### config.mk
export PLATFORM = asap7
export DESIGN_NAME = drive_pwm_ctrl
export DESIGN_NICKNAME = d
export VERILOG_FILES = /design/src/rtl/drive_pkg.sv /design/src/rtl/drive_pwm_channel.sv /design/src/rtl/drive_pwm_ctrl.sv
export SDC_FILE = /design/constraint.sdc
export NUM_CORES = 1
export LEC_CHECK = 0
export BUFFER_PORTS_ARGS = -buffer_cell BUFx2_ASAP7_75t_R
export CAP_MARGIN = 20
export CELL_PAD_IN_SITES_DETAIL_PLACEMENT = 1
export CELL_PAD_IN_SITES_GLOBAL_PLACEMENT = 1
export CORE_UTILIZATION = 28
export CORNER = TC
export DETAILED_ROUTE_END_ITERATION = 6
export PLACE_DENSITY_LB_ADDON = 0.1
export SLEW_MARGIN = 20
export SYNTH_ARGS = -nofsm -noshare
export SYNTH_HDL_FRONTEND = slang
export SYNTH_HIERARCHICAL = 1
export SYNTH_MINIMUM_KEEP_SIZE = 0
export SYNTH_SLANG_ARGS = --single-unit
### constraint.sdc
# times in ps, capacitances in fF
create_clock -name clk -period 430 [get_ports clk]
set_input_delay 86 -clock clk [delete_from_list [all_inputs] [get_ports clk]]
set_output_delay 86 -clock clk [all_outputs]
set_load 5 [all_outputs]
### src/rtl/drive_pkg.sv
// Shared encodings for the H-bridge drive controller.
// Direction codes, channel states and bridge pin mapping.
package drive_pkg;

  localparam logic [1:0] DIR_COAST = 2'b00;
  localparam logic [1:0] DIR_FWD   = 2'b01;
  localparam logic [1:0] DIR_REV   = 2'b10;
  localparam logic [1:0] DIR_BRAKE = 2'b11;

  typedef enum logic [1:0] {
    CH_COAST = 2'd0,
    CH_RUN   = 2'd1,
    CH_DEAD  = 2'd2,
    CH_BRAKE = 2'd3
  } ch_state_e;

  // Returns {in1, in2}; a running bridge mirrors the direction code.
  function automatic logic [1:0] hb_pins(
    input ch_state_e  s,
    input logic [1:0] dir
  );
    logic [1:0] p;
    p = 2'b00;
    unique case (1'b1)
      (s == CH_RUN):   p = dir;
      (s == CH_BRAKE): p = 2'b11;
      default:         p = 2'b00;
    endcase
    return p;
  endfunction

endpackage

### src/rtl/drive_pwm_channel.sv
// One H-bridge channel: state machine, dead-time, duty and comparator.
// Optional duty ramp is built when DRIVE_RAMP_EN is defined.
module drive_pwm_channel
  import drive_pkg::*;
#(
  parameter int DUTY_W       = 20,
  parameter int DEAD_PERIODS = 2,
  parameter int RAMP_STEP    = 31250
) (
  input  logic              clk,
  input  logic              rst,
  input  logic              i_boundary,
  input  logic              i_stop,
  input  logic [DUTY_W-1:0] i_cnt,
  input  logic [1:0]        i_tgt_dir,
  input  logic [DUTY_W-1:0] i_tgt_duty,
  output logic              o_en,
  output logic              o_in1,
  output logic              o_in2
);

  localparam int DCW = $clog2(DEAD_PERIODS + 2);

  ch_state_e         r_state, w_state;
  logic [1:0]        r_dir, w_dir;
  logic [DCW-1:0]    r_dead, w_dead;
  logic [DUTY_W-1:0] r_duty, w_duty;
  logic              w_mot;
  logic              w_rev;
  logic [1:0]        w_pins;

`ifdef DRIVE_RAMP_EN
  localparam logic [DUTY_W-1:0] STEP = DUTY_W'(RAMP_STEP);
  logic [DUTY_W-1:0] w_base;
`endif

  always_ff @(posedge clk) begin
    if (rst) begin
      r_state <= CH_COAST;
      r_dir   <= DIR_COAST;
      r_dead  <= '0;
      r_duty  <= '0;
    end else begin
      r_state <= w_state;
      r_dir   <= w_dir;
      r_dead  <= w_dead;
      r_duty  <= w_duty;
    end
  end

  always_comb begin
    w_state = r_state;
    w_dir   = r_dir;
    w_dead  = r_dead;
    w_duty  = r_duty;
    w_mot   = (i_tgt_dir == DIR_FWD) || (i_tgt_dir == DIR_REV);
    w_rev   = w_mot && (r_dir != i_tgt_dir) &&
              ((r_state == CH_RUN) || (r_state == CH_DEAD));
`ifdef DRIVE_RAMP_EN
    w_base  = '0;
`endif
    if (i_stop) begin
      w_state = CH_COAST;
      w_dir   = DIR_COAST;
      w_dead  = '0;
      w_duty  = '0;
    end else if (i_boundary) begin
      unique case (1'b1)
        (i_tgt_dir == DIR_COAST): begin
          w_state = CH_COAST;
          w_dir   = DIR_COAST;
          w_dead  = '0;
        end
        (i_tgt_dir == DIR_BRAKE): begin
          w_state = CH_BRAKE;
          w_dir   = DIR_BRAKE;
          w_dead  = '0;
        end
        (w_rev && DEAD_PERIODS > 0): begin
          w_state = CH_DEAD;
          w_dir   = i_tgt_dir;
          w_dead  = DCW'(DEAD_PERIODS);
        end
        (!w_rev && r_state == CH_DEAD &&
         r_dead > DCW'(1)): begin
          w_dead = r_dead - DCW'(1);
        end
        default: begin
          w_state = CH_RUN;
          w_dir   = i_tgt_dir;
          w_dead  = '0;
        end
      endcase
`ifdef DRIVE_RAMP_EN
      // A fresh RUN entry ramps up from zero.
      if (w_state == CH_RUN) begin
        w_base = (r_state == CH_RUN) ? r_duty : '0;
        if (i_tgt_duty > w_base)
          w_duty = (i_tgt_duty - w_base > STEP) ?
                   w_base + STEP : i_tgt_duty;
        else
          w_duty = (w_base - i_tgt_duty > STEP) ?
                   w_base - STEP : i_tgt_duty;
      end else begin
        w_duty = '0;
      end
`else
      w_duty = i_tgt_duty;
`endif
    end
  end

  assign w_pins = hb_pins(w_state, w_dir);

  always_ff @(posedge clk) begin
    if (rst || i_stop) begin
      o_en  <= 1'b0;
      o_in1 <= 1'b0;
      o_in2 <= 1'b0;
    end else begin
      o_en  <= (w_state == CH_BRAKE) ||
               ((w_state == CH_RUN) && (i_cnt < w_duty));
      o_in1 <= w_pins[1];
      o_in2 <= w_pins[0];
    end
  end

endmodule

### src/rtl/drive_pwm_ctrl.sv
// N-channel H-bridge PWM controller: period counter, command demux, estop.
// Define DRIVE_RAMP_EN to slew active duty by RAMP_STEP per period.
module drive_pwm_ctrl
  import drive_pkg::*;
#(
  parameter int N_CH         = 2,
  parameter int PWM_PERIOD   = 625000,
  parameter int DUTY_W       = 20,
  parameter int MAX_DUTY_PCT = 80,
  parameter int DEAD_PERIODS = 2,
  parameter int RAMP_STEP    = 31250,
  localparam int CH_W = (N_CH > 1) ? $clog2(N_CH) : 1
) (
  input  logic              clk,
  input  logic              rst,
  input  logic              cmd_valid,
  output logic              cmd_ready,
  input  logic [CH_W-1:0]   cmd_ch,
  input  logic [1:0]        cmd_dir,
  input  logic [DUTY_W-1:0] cmd_duty,
  input  logic              estop,
  input  logic              estop_clr,
  output logic [N_CH-1:0]   hb_en,
  output logic [N_CH-1:0]   hb_in1,
  output logic [N_CH-1:0]   hb_in2,
  output logic              period_start,
  output logic              stopped
);

  localparam logic [DUTY_W-1:0] MAX_DUTY =
    DUTY_W'(PWM_PERIOD * MAX_DUTY_PCT / 100);
  localparam logic [DUTY_W-1:0] CNT_LAST =
    DUTY_W'(PWM_PERIOD - 1);

  logic [DUTY_W-1:0] r_cnt;
  logic              r_stopped;
  logic [1:0]        r_tgt_dir  [N_CH];
  logic [DUTY_W-1:0] r_tgt_duty [N_CH];
  logic              w_boundary;
  logic              w_accept;
  logic [DUTY_W-1:0] w_duty;

  assign w_boundary   = (r_cnt == '0);
  assign w_accept     = cmd_valid && !r_stopped;
  assign w_duty       = (cmd_duty > MAX_DUTY) ? MAX_DUTY : cmd_duty;
  assign cmd_ready    = !r_stopped;
  assign stopped      = r_stopped;
  assign period_start = w_boundary && !rst;

  always_ff @(posedge clk) begin
    if (rst) begin
      r_cnt     <= '0;
      r_stopped <= 1'b0;
      for (int i = 0; i < N_CH; i++) begin
        r_tgt_dir[i]  <= DIR_COAST;
        r_tgt_duty[i] <= '0;
      end
    end else begin
      r_cnt <= (r_cnt == CNT_LAST) ? '0 : r_cnt + 1'b1;
      if (estop)
        r_stopped <= 1'b1;
      else if (estop_clr)
        r_stopped <= 1'b0;
      // Out-of-range channel numbers match no slot and are dropped.
      for (int i = 0; i < N_CH; i++) begin
        if (r_stopped) begin
          r_tgt_dir[i]  <= DIR_COAST;
          r_tgt_duty[i] <= '0;
        end else if (w_accept && cmd_ch == CH_W'(i)) begin
          r_tgt_dir[i]  <= cmd_dir;
          r_tgt_duty[i] <= w_duty;
        end
      end
    end
  end

  for (genvar g = 0; g < N_CH; g++) begin : g_ch
    drive_pwm_channel #(
      .DUTY_W       (DUTY_W),
      .DEAD_PERIODS (DEAD_PERIODS),
      .RAMP_STEP    (RAMP_STEP)
    ) u_ch (
      .clk        (clk),
      .rst        (rst),
      .i_boundary (w_boundary),
      .i_stop     (r_stopped),
      .i_cnt      (r_cnt),
      .i_tgt_dir  (r_tgt_dir[g]),
      .i_tgt_duty (r_tgt_duty[g]),
      .o_en       (hb_en[g]),
      .o_in1      (hb_in1[g]),
      .o_in2      (hb_in2[g])
    );
  end

endmodule

==> flow_summary.toml, run 1 <==
[outcome]
status = "completed"

[synth]
synth_top_area_share = 0.368
synthArstFlopShare = 0
postSynthCellCount = 744
yosys_warnings = 34
avgSynthCellArea_um2 = 0.129
ys_seq_elements = 121
syn_area_um2 = 95.8
synthSimpleGateAreaFrac = 0.234
synth_fa_ha_area_frac = 0.00822
synth_area_leaders = "DFFHQNx1 37%, NAND2x1 4.9%, AO21x1 4.7%, NOR2x1 4.7%, INVx1 4.6%"
synthXorXnorAreaFrac = 0.0540
synth_compound_area_frac = 0.248
synth_top_area_cell = "DFFHQNx1"
ys_seq_area_frac = 0.368
synth_comb_area_leader = "compound AO/OA/AOI/OAI gates"
dominantRegCellSynth = "DFFHQNx1"
synthDistinctLibCells = 44

[global_routing]
overflow = 0
grt_pass1_wl_um = 3640
grt_max_degree = 33
grt_pass1_vias = 6624
grt_use_total = 0.0716

[drt]
wirelength_um = 2380
drtAntennaViolNets = 0
drt-m2-wl_um = 1000
m4_length_um = 91
drt_iter0_markers = 190
firstDrtPassIters = 3
viasPerCell = 7.00
wl_per_cell_um = 2.46
drc = 0
dr_total_vias = 6771
wl_m3_um = 1210

[pwr]
vdd_drop_max_mv = 2.69
p_sw_uw = 239
switching_share = 0.260
pwr-share-comb = 0.151
power.leakage_nw = 111
clkPwrFrac = 0.463
p_total_uw = 919
p_per_area_mw_per_mm2 = 8320
power_frac_seq = 0.386
internal_power_uw = 680

[floorplan]
start_util = 0.282
dieArea_um2 = 420
core_area_um2 = 339
io_pins = 37
rows = 68
fp.dieH_um = 20.5
die_x_um = 20.5

[setup_path]
setup.worst_path.start = "r_cnt[12]"
r2r_slack_ps = 3
crit_fanout = 9
max_stage_delay_ps = 55
cp.arrival_ps = 504
rr_endpoint = "g_ch[0].u_ch/o_en"
worstSetupPathType = "flip-flop to flip-flop"
crit_path_top_delay_cell = "DFFHQNx1"
reg2reg_from = "r_cnt[12]"
path_cells = "AND4x1 -> AND4x1 -> AND5x2 -> BUFx6f -> BUFx12f -> OR2x4 -> AO21x2 -> XOR2x1 -> AND5x1 -> AND3x1 -> OAI21x1 -> AO32x2"
r2r_cells = 12
cp-end-kind = "flip-flop"
start_kind = "flip-flop"
cp_data_required_time_ps = 507
crit_top_cell = "AND4x1"

[clock_network]
clkLatencyLatePin_ps = 85
clk_pin_slew_worst_paths_ps = 16
cts_tree = "built"
cts-hold-fix-buffers = 0
cts_sinks = 121
clockBufferDepth = 2
htree_levels = 4
numCtsBuffers = 17
cts_root_buf = "BUFx4"

[sta]
finalHoldViolCount = 0
drv_slew = 0
finClkSkew_ps = 6.01
hold_ws_ps = 21.5
fin_ws_ps = 2.78
slew_headroom = 0.539
worst_slew_pin_slew_ps = 148
max_freq_ghz = 2.34
rsz0062_at_grt = "true"
setup_viol = 0
fin_crit_ps = 427
period_share = 0.994

[cells_and_area]
syn_to_final_growth_pct = 15.3
fin_area_um2 = 110
final_common_cell = "DFFHQNx1"
final_layout_size_suffix_gt1_frac = 0.359
fin_util = 0.326
layout.cells.most_common_list = "121 x DFFHQNx1, 100 x INVx1, 54 x NAND2x1"
nets = 846
n_antenna_cell = 0

[worst_hold_path]
min_to = "r_tgt_dir[0][1]"
worstHoldStart = "cmd_dir[1]"
hp-class = "input pin to flip-flop"
min_path_cells = 2

[placement]
place_congestion = 0.562
dp_hpwl_um = 1750
place_ws_ps = 2.28
place_area_um2 = 102
io_buffer_count = 36

[flow_run]
drv_cap = 0
-- worst max-delay path: cells and delay by family, from the launching register on --
kind	cells	cell delay, ps
flops	1	55
xor+xnor	1	26
simple gates	6	216
buf+inv	2	45
compound gates	3	73
-- cell type report --
| type | instances | area [µm²] |
|---|---|---|
| multi-input combinational | 487 | 52.4 |
| inverter | 100 | 4.37 |
| sequential | 121 | 35.3 |
| timing repair buffer | 89 | 8.14 |
| clock buffer | 24 | 5.26 |
| fill | 1846 | 229 |
| tap | 136 | 3.97 |
| clock inverter | 8 | 0.977 |
| tie | 2 | 0.0875 |
-- power by group through the flow --
| stage | logic (mW) | registers (mW) | clock network [mW] |
|---|---|---|---|
| 2_1_floorplan | 0.111 | 0.365 | 0 |
| 3_3_place_gp | 0.124 | 0.365 | 0 |
| 3_5_place_dp | 0.125 | 0.365 | 0 |
| 4_1_cts | 0.142 | 0.355 | 0.431 |
| 5_1_grt | 0.147 | 0.355 | 0.443 |
| 6_report | 0.139 | 0.355 | 0.425 |
-- kinds of logic after synthesis --
group / Yosys count
other: 1
xor gates and xnor gates: 31
DFF: 121
and+or+nand+nor: 243
adders and majority gates: 6
buffers and inverters: 135
AOI/OAI and AO/OA: 207
-- how the worst max path moves through the flow --
stage / to / cells after the start
after floorplan: g_ch[0].u_ch/o_en / 12
after detailed placement: g_ch[1].u_ch/o_en / 11
after global routing: g_ch[0].u_ch/o_en / 13
after CTS: g_ch[0].u_ch/o_en / 13
final: g_ch[0].u_ch/o_en / 12
after global placement: g_ch[1].u_ch/o_en / 11
-- routing by layer --
| layer | GRT usage | vias to the layer above | part of all wire |
|---|---|---|---|
| M1 | - | 2681 | - |
| M2 | 0.156 | 3832 | 0.42 |
| M3 | 0.152 | 203 | 0.51 |
| M4 | 0.0177 | 55 | 0.038 |
| M5 | 0.0204 | 0 | 0.029 |
| M6 | 0 | 0 | 0 |
| M7 | 0 | - | 0 |
-- registers in the layout, indices dropped and copies added (netlist names) --
| register | cells |
|---|---|
| g_ch.u_ch/o_en | 2 |
| g_ch.u_ch/r_dead | 4 |
| r_cnt | 20 |
| g_ch.u_ch/r_duty | 40 |
| stopped | 1 |
| r_tgt_duty | 38 |
| g_ch.u_ch/r_dir | 4 |
| g_ch.u_ch/r_state | 4 |
| g_ch.u_ch/o_in2 | 2 |
| g_ch.u_ch/o_in1 | 2 |
| r_tgt_dir | 4 |
-- cell usage after synthesis, types with 14 or more instances --
cell,count
NOR2x1,51
OA211x2,15
OR2x2,37
AND2x2,14
AO22x1,24
INVx1,100
XOR2x1,14
OR3x1,19
AO21x1,52
DFFHQNx1,121
AO21x2,22
AND3x1,20
AO32x1,24
NAND2x1,54
BUFx2,22
OA21x2,29
-- timing repair --
| item | in CTS | in global routing |
|---|---|---|
| cloned | 3 | 0 |
| pin swaps | 4 | 3 |
| setup buffers | 14 | 5 |
| hold endpoints to repair | 0 | 0 |
| resized for setup | 9 | 3 |
| endpoints found under the setup margin | 2 | 3 |
-- through the flow --
step	TNS, ps	std cells
after floorplan	0	745
after global placement	0	914
after detailed placement	0	914
after CTS	-0.197	963
after global routing	-25.2	967
final	0	967
Power figures use the tool's default switching activity.
==> run 2: changes to the inputs <==
--- a/config.mk
+++ b/config.mk
@@ -9,10 +9,12 @@
 export CAP_MARGIN = 20
 export CELL_PAD_IN_SITES_DETAIL_PLACEMENT = 1
 export CELL_PAD_IN_SITES_GLOBAL_PLACEMENT = 1
+export CORE_MARGIN = 3
 export CORE_UTILIZATION = 28
 export CORNER = TC
 export DETAILED_ROUTE_END_ITERATION = 6
 export PLACE_DENSITY_LB_ADDON = 0.1
+export REMOVE_ABC_BUFFERS = 1
 export SLEW_MARGIN = 20
 export SYNTH_ARGS = -nofsm -noshare
 export SYNTH_HDL_FRONTEND = slang
==> run 2 against run 1 <==
Sequential power is essentially flat. Clock skew is 0.53 ps lower. Largest cell class unchanged. Largest power group unchanged. First-iteration DRC count decreased by 39%. Non-clock buffer count is 14 higher.
==> flow_summary.toml, run 2 (synthesis gave the netlist of run 1 again) <==
[cells_and_area]
largest_reg_flops = 40
layout.cells.most_common_list = "121 x DFFHQNx1, 98 x INVx1, 59 x BUFx3"
final_layout_size_suffix_gt1_frac = 0.374
nets = 860
final_common_cell = "DFFHQNx1"
top_regs = "g_ch.u_ch/r_duty: 40 flops, r_tgt_duty: 38 flops, r_cnt: 20 flops"
top_register = "g_ch.u_ch/r_duty"
n_antenna_cell = 0
fin_util = 0.336
syn_to_final_growth_pct = 17.1
final_cells = 979

[clock_network]
clkLatencyLatePin_ps = 85
cts-hold-fix-buffers = 0
numCtsBuffers = 17
clk_pin_slew_worst_paths_ps = 15
cts_tree = "built"
cts_root_buf = "BUFx4"
clockBufferDepth = 2
htree_levels = 4
cts_sinks = 121

[global_routing]
overflow = 0
grt_use_total = 0.0493
grt_pass1_vias = 6659
grt_max_degree = 33
grt_pass1_wl_um = 3690

[setup_path]
worstSetupPathType = "flip-flop to flip-flop"
cp_data_required_time_ps = 507
crit_fanout = 11
start_kind = "flip-flop"
cp.arrival_ps = 502
cp-end-kind = "flip-flop"

[placement]
place_congestion = 0.530
io_buffer_count = 36
dp_hpwl_um = 1810
dp_cells = 939

[pwr]
p_per_area_mw_per_mm2 = 8410
vdd_drop_max_mv = 3.46
p_total_uw = 943
power.leakage_nw = 116

[sta]
period_share = 0.988
finClkSkew_ps = 5.48
max_freq_ghz = 2.35
rsz0062_at_grt = "true"
hold_ws_ps = 23.5
fin_crit_ps = 425
setup_viol = 0
slew_headroom = 0.518
drv_slew = 0
worst_slew_pin_slew_ps = 154
finalHoldViolCount = 0

[worst_hold_path]
hp-class = "input pin to flip-flop"

[floorplan]
fp.dieH_um = 24.5
dieArea_um2 = 600
start_util = 0.287
rows = 67
die_x_um = 24.5
core_area_um2 = 334
io_pins = 37

[drt]
wirelength_um = 2440
drc = 0
firstDrtPassIters = 4
drt_iter0_markers = 116
drtAntennaViolNets = 0
viasPerCell = 6.92
dr_total_vias = 6776
wl_per_cell_um = 2.49

[outcome]
status = "completed"

[flow_run]
drv_cap = 0
run 2: repair_timing:
action	4_1_cts	5_1_grt
setup buffers	2	5
gates resized for setup	6	15
pin swaps	1	8
setup endpoints to repair	2	4
gates cloned	1	2
run 2: power breakdown:
group          leakage, nW  internal, mW  switching, mW
Sequential            26.7         0.350        0.00447
Combinational         79.8        0.0633         0.0769
Clock                 9.53         0.298          0.150
run 2: worst paths after layout:
path	from	end	slack, ps	cells after the start
min	cmd_dir[1]	r_tgt_dir[0][1]	24	2
min reg2reg	r_tgt_duty[0][11]	r_tgt_duty[0][11]	64	2
max reg2reg	r_cnt[12]	g_ch[0].u_ch/o_en	5	12
max	r_cnt[12]	g_ch[0].u_ch/o_en	5	12
run 2: routing by layer:
| layer | global-route usage | vias up | wire length, µm |
|---|---|---|---|
| M4 | 0.0148 | 27 | 120 |
| M2 | 0.110 | 3842 | 1060 |
| M6 | 0 | 0 | 0 |
| M1 | - | 2712 | - |
| M3 | 0.100 | 195 | 1200 |
| M5 | 0.0135 | 0 | 64 |
| M7 | 0 | - | 0 |
run 2: through the flow:
stage | TNS (ps) | cell area (µm²) | worst slack (ps)
2_1_floorplan | -10878 | 91.9 | -312
3_3_place_gp | 0 | 104 | 3.40
3_5_place_dp | 0 | 104 | 4.66
4_1_cts | 0 | 111 | 1.98
5_1_grt | -11.0 | 112 | -8.07
6_report | 0 | 112 | 5.02
run 2: layout make-up:
cell class	instances	area, µm²
tie cells	2	0.0875
well taps	134	3.91
inverters	100	4.40
repair buffers	103	9.58
flip-flops and latches	121	35.3
fillers	1897	222
multi-input cells	487	52.4
clock inverters	4	0.350
clock buffers	28	6.07
run 2: critical path, cell delays in order, from the launching register on:
cell      delay [ps]
DFFHQNx1          55
AND4x1            33
AND4x1            37
AND5x2            41
BUFx6f            27
BUFx12f           21
OR2x4             28
AO21x2            27
OA21x2            26
AND4x1            34
AND3x2            34
OAI21x1           11
AO32x2            33
==> run 3: changes to the inputs <==
--- a/config.mk
+++ b/config.mk
@@ -7,9 +7,9 @@
 export LEC_CHECK = 0
 export BUFFER_PORTS_ARGS = -buffer_cell BUFx2_ASAP7_75t_R
 export CAP_MARGIN = 20
-export CELL_PAD_IN_SITES_DETAIL_PLACEMENT = 1
+export CELL_PAD_IN_SITES_DETAIL_PLACEMENT = 0
 export CELL_PAD_IN_SITES_GLOBAL_PLACEMENT = 1
-export CORE_MARGIN = 3
+export CORE_MARGIN = 1.2
 export CORE_UTILIZATION = 28
 export CORNER = TC
 export DETAILED_ROUTE_END_ITERATION = 6
==> run 3 against run 2 <==
Sequential share of layout area increased by 0.55 points. Combinational power fell by 4%. Via count decreased by 1.6%. Largest power group unchanged.
==> flow_summary.toml, run 3 (synthesis gave the netlist of run 1 again) <==
[outcome]
status = "completed"

[sta]
fin_crit_ps = 425
slew_headroom = 0.519
fin_tns_setup_ps = 0
hold_ws_ps = 19.3
setup_viol = 0
fin_ws_ps = 5.23
max_freq_ghz = 2.35
period_share = 0.988
rsz0062_at_grt = "true"
worst_slew_pin_slew_ps = 154
finClkSkew_ps = 8.01
drv_slew = 0
finalHoldViolCount = 0

[worst_hold_path]
worstHoldStart = "cmd_dir[0]"
min_path_cells = 2
min_to = "r_tgt_dir[0][0]"
hp-class = "input pin to flip-flop"

[floorplan]
core_area_um2 = 333
fp.dieH_um = 20.9
dieArea_um2 = 437
rows = 67
start_util = 0.288
io_pins = 37
die_x_um = 20.9

[cells_and_area]
top_regs = "g_ch.u_ch/r_duty: 40 flops, r_tgt_duty: 38 flops, r_cnt: 20 flops"
layout.cells.most_common_list = "121 x DFFHQNx1, 100 x INVx1, 54 x NAND2x1"
final_layout_size_suffix_gt1_frac = 0.359
nets = 845
syn_to_final_growth_pct = 15.1
n_antenna_cell = 0
final_cells = 964
final_common_cell = "DFFHQNx1"
nFillCells = 1575
fin_area_um2 = 110
fin_util = 0.331
largest_reg_flops = 40
top_register = "g_ch.u_ch/r_duty"

[placement]
place_ws_ps = -2.02
dp_hpwl_um = 1710
dp_cells = 922
place_area_um2 = 102
place_congestion = 0.521
io_buffer_count = 36

[setup_path]
rr_endpoint = "g_ch[0].u_ch/o_en"
cp_data_required_time_ps = 508
r2r_slack_ps = 5
r2r_cells = 11
max_stage_delay_ps = 55
crit_path_top_delay_cell = "DFFHQNx1"
crit_top_cell = "AND4x1"
crit_fanout = 32
cp.arrival_ps = 503
cp-end-kind = "flip-flop"
path_cells = "AND4x1 -> AND4x1 -> AND5x2 -> BUFx10 -> OR2x6 -> AO21x2 -> OA21x2 -> AND4x1 -> OA211x2 -> AOI21x1 -> AO32x2"
reg2reg_from = "r_cnt[12]"
start_kind = "flip-flop"
worstSetupPathType = "flip-flop to flip-flop"

[pwr]
p_per_area_mw_per_mm2 = 8350
internal_power_uw = 684
pwr-share-comb = 0.147
switching_share = 0.256
p_sw_uw = 236
power.leakage_nw = 112
clkPwrFrac = 0.468
p_total_uw = 920
vdd_drop_max_mv = 3.02
power_frac_seq = 0.385

[drt]
drt_iter0_markers = 137
dr_total_vias = 6669
firstDrtPassIters = 4
drc = 0
m4_length_um = 126
drtAntennaViolNets = 0
top_layer_used = "M5"
wl_m3_um = 1130
viasPerCell = 6.92
drt-m2-wl_um = 951
wirelength_um = 2240
wl_per_cell_um = 2.33

[clock_network]
clockBufferDepth = 2
numCtsBuffers = 17
cts_root_buf = "BUFx4"
cts_sinks = 121
cts_tree = "built"
htree_levels = 4
clk_pin_slew_worst_paths_ps = 16
clkLatencyLatePin_ps = 88

[global_routing]
grt_pass1_vias = 6193
grt_max_degree = 35
grt_pass1_wl_um = 3400
grt_use_total = 0.0635
overflow = 0

[flow_run]
drv_cap = 0
[run 3: layout make-up]
class                      instances  area [µm²]  area share
clock buffer                      24        5.37      0.0487
clock inverter                     8       0.787     0.00714
inverter                         100        4.37      0.0397
multi-input combinational        487        52.5       0.476
sequential                       121        35.3       0.320
tap                              134        3.91      0.0355
tie                                2      0.0875    0.000794
timing repair buffer              88        7.90      0.0717
[run 3: worst max path at each step]
stage,end,startpoint,slack (ps)
global route,g_ch[0].u_ch/o_en,r_cnt[7],-9
detailed placement,g_ch[1].u_ch/o_en,r_cnt[12],-2
finish,g_ch[0].u_ch/o_en,r_cnt[12],5
CTS,period_start,r_cnt[10],0.09
floorplan,g_ch[0].u_ch/o_en,r_cnt[9],-312
global placement,g_ch[0].u_ch/o_en,r_cnt[10],0.9
[run 3: routing by layer]
metal / up-vias / global-route usage
M3: 245 / 0.131
M6: 0 / 0
M4: 34 / 0.0215
M2: 3710 / 0.140
M1: 2680 / -
M5: 0 / 0.0154
M7: - / 0
[run 3: power groups by stage]
stage | logic [mW] | clock network [mW] | registers, mW
after detailed placement | 0.126 | 0 | 0.365
after floorplan | 0.0920 | 0 | 0.365
after CTS | 0.131 | 0.438 | 0.355
after global routing | 0.143 | 0.449 | 0.354
final | 0.135 | 0.431 | 0.355
after global placement | 0.126 | 0 | 0.365
[run 3: worst max-delay path: cells and delay by family, from the launching register on]
kind / cells / cell delay [ps]
simple gates: 5 / 182
compound gates: 5 / 130
flops: 1 / 55
buf+inv: 1 / 33
[run 3: repair_timing]
action | 4_1_cts | 5_1_grt
setup endpoints to repair | 3 | 3
gates cloned | 0 | 1
resized for setup | 10 | 6
hold buffers | 0 | 0
setup buffers | 1 | 8
pin swaps | 3 | 4
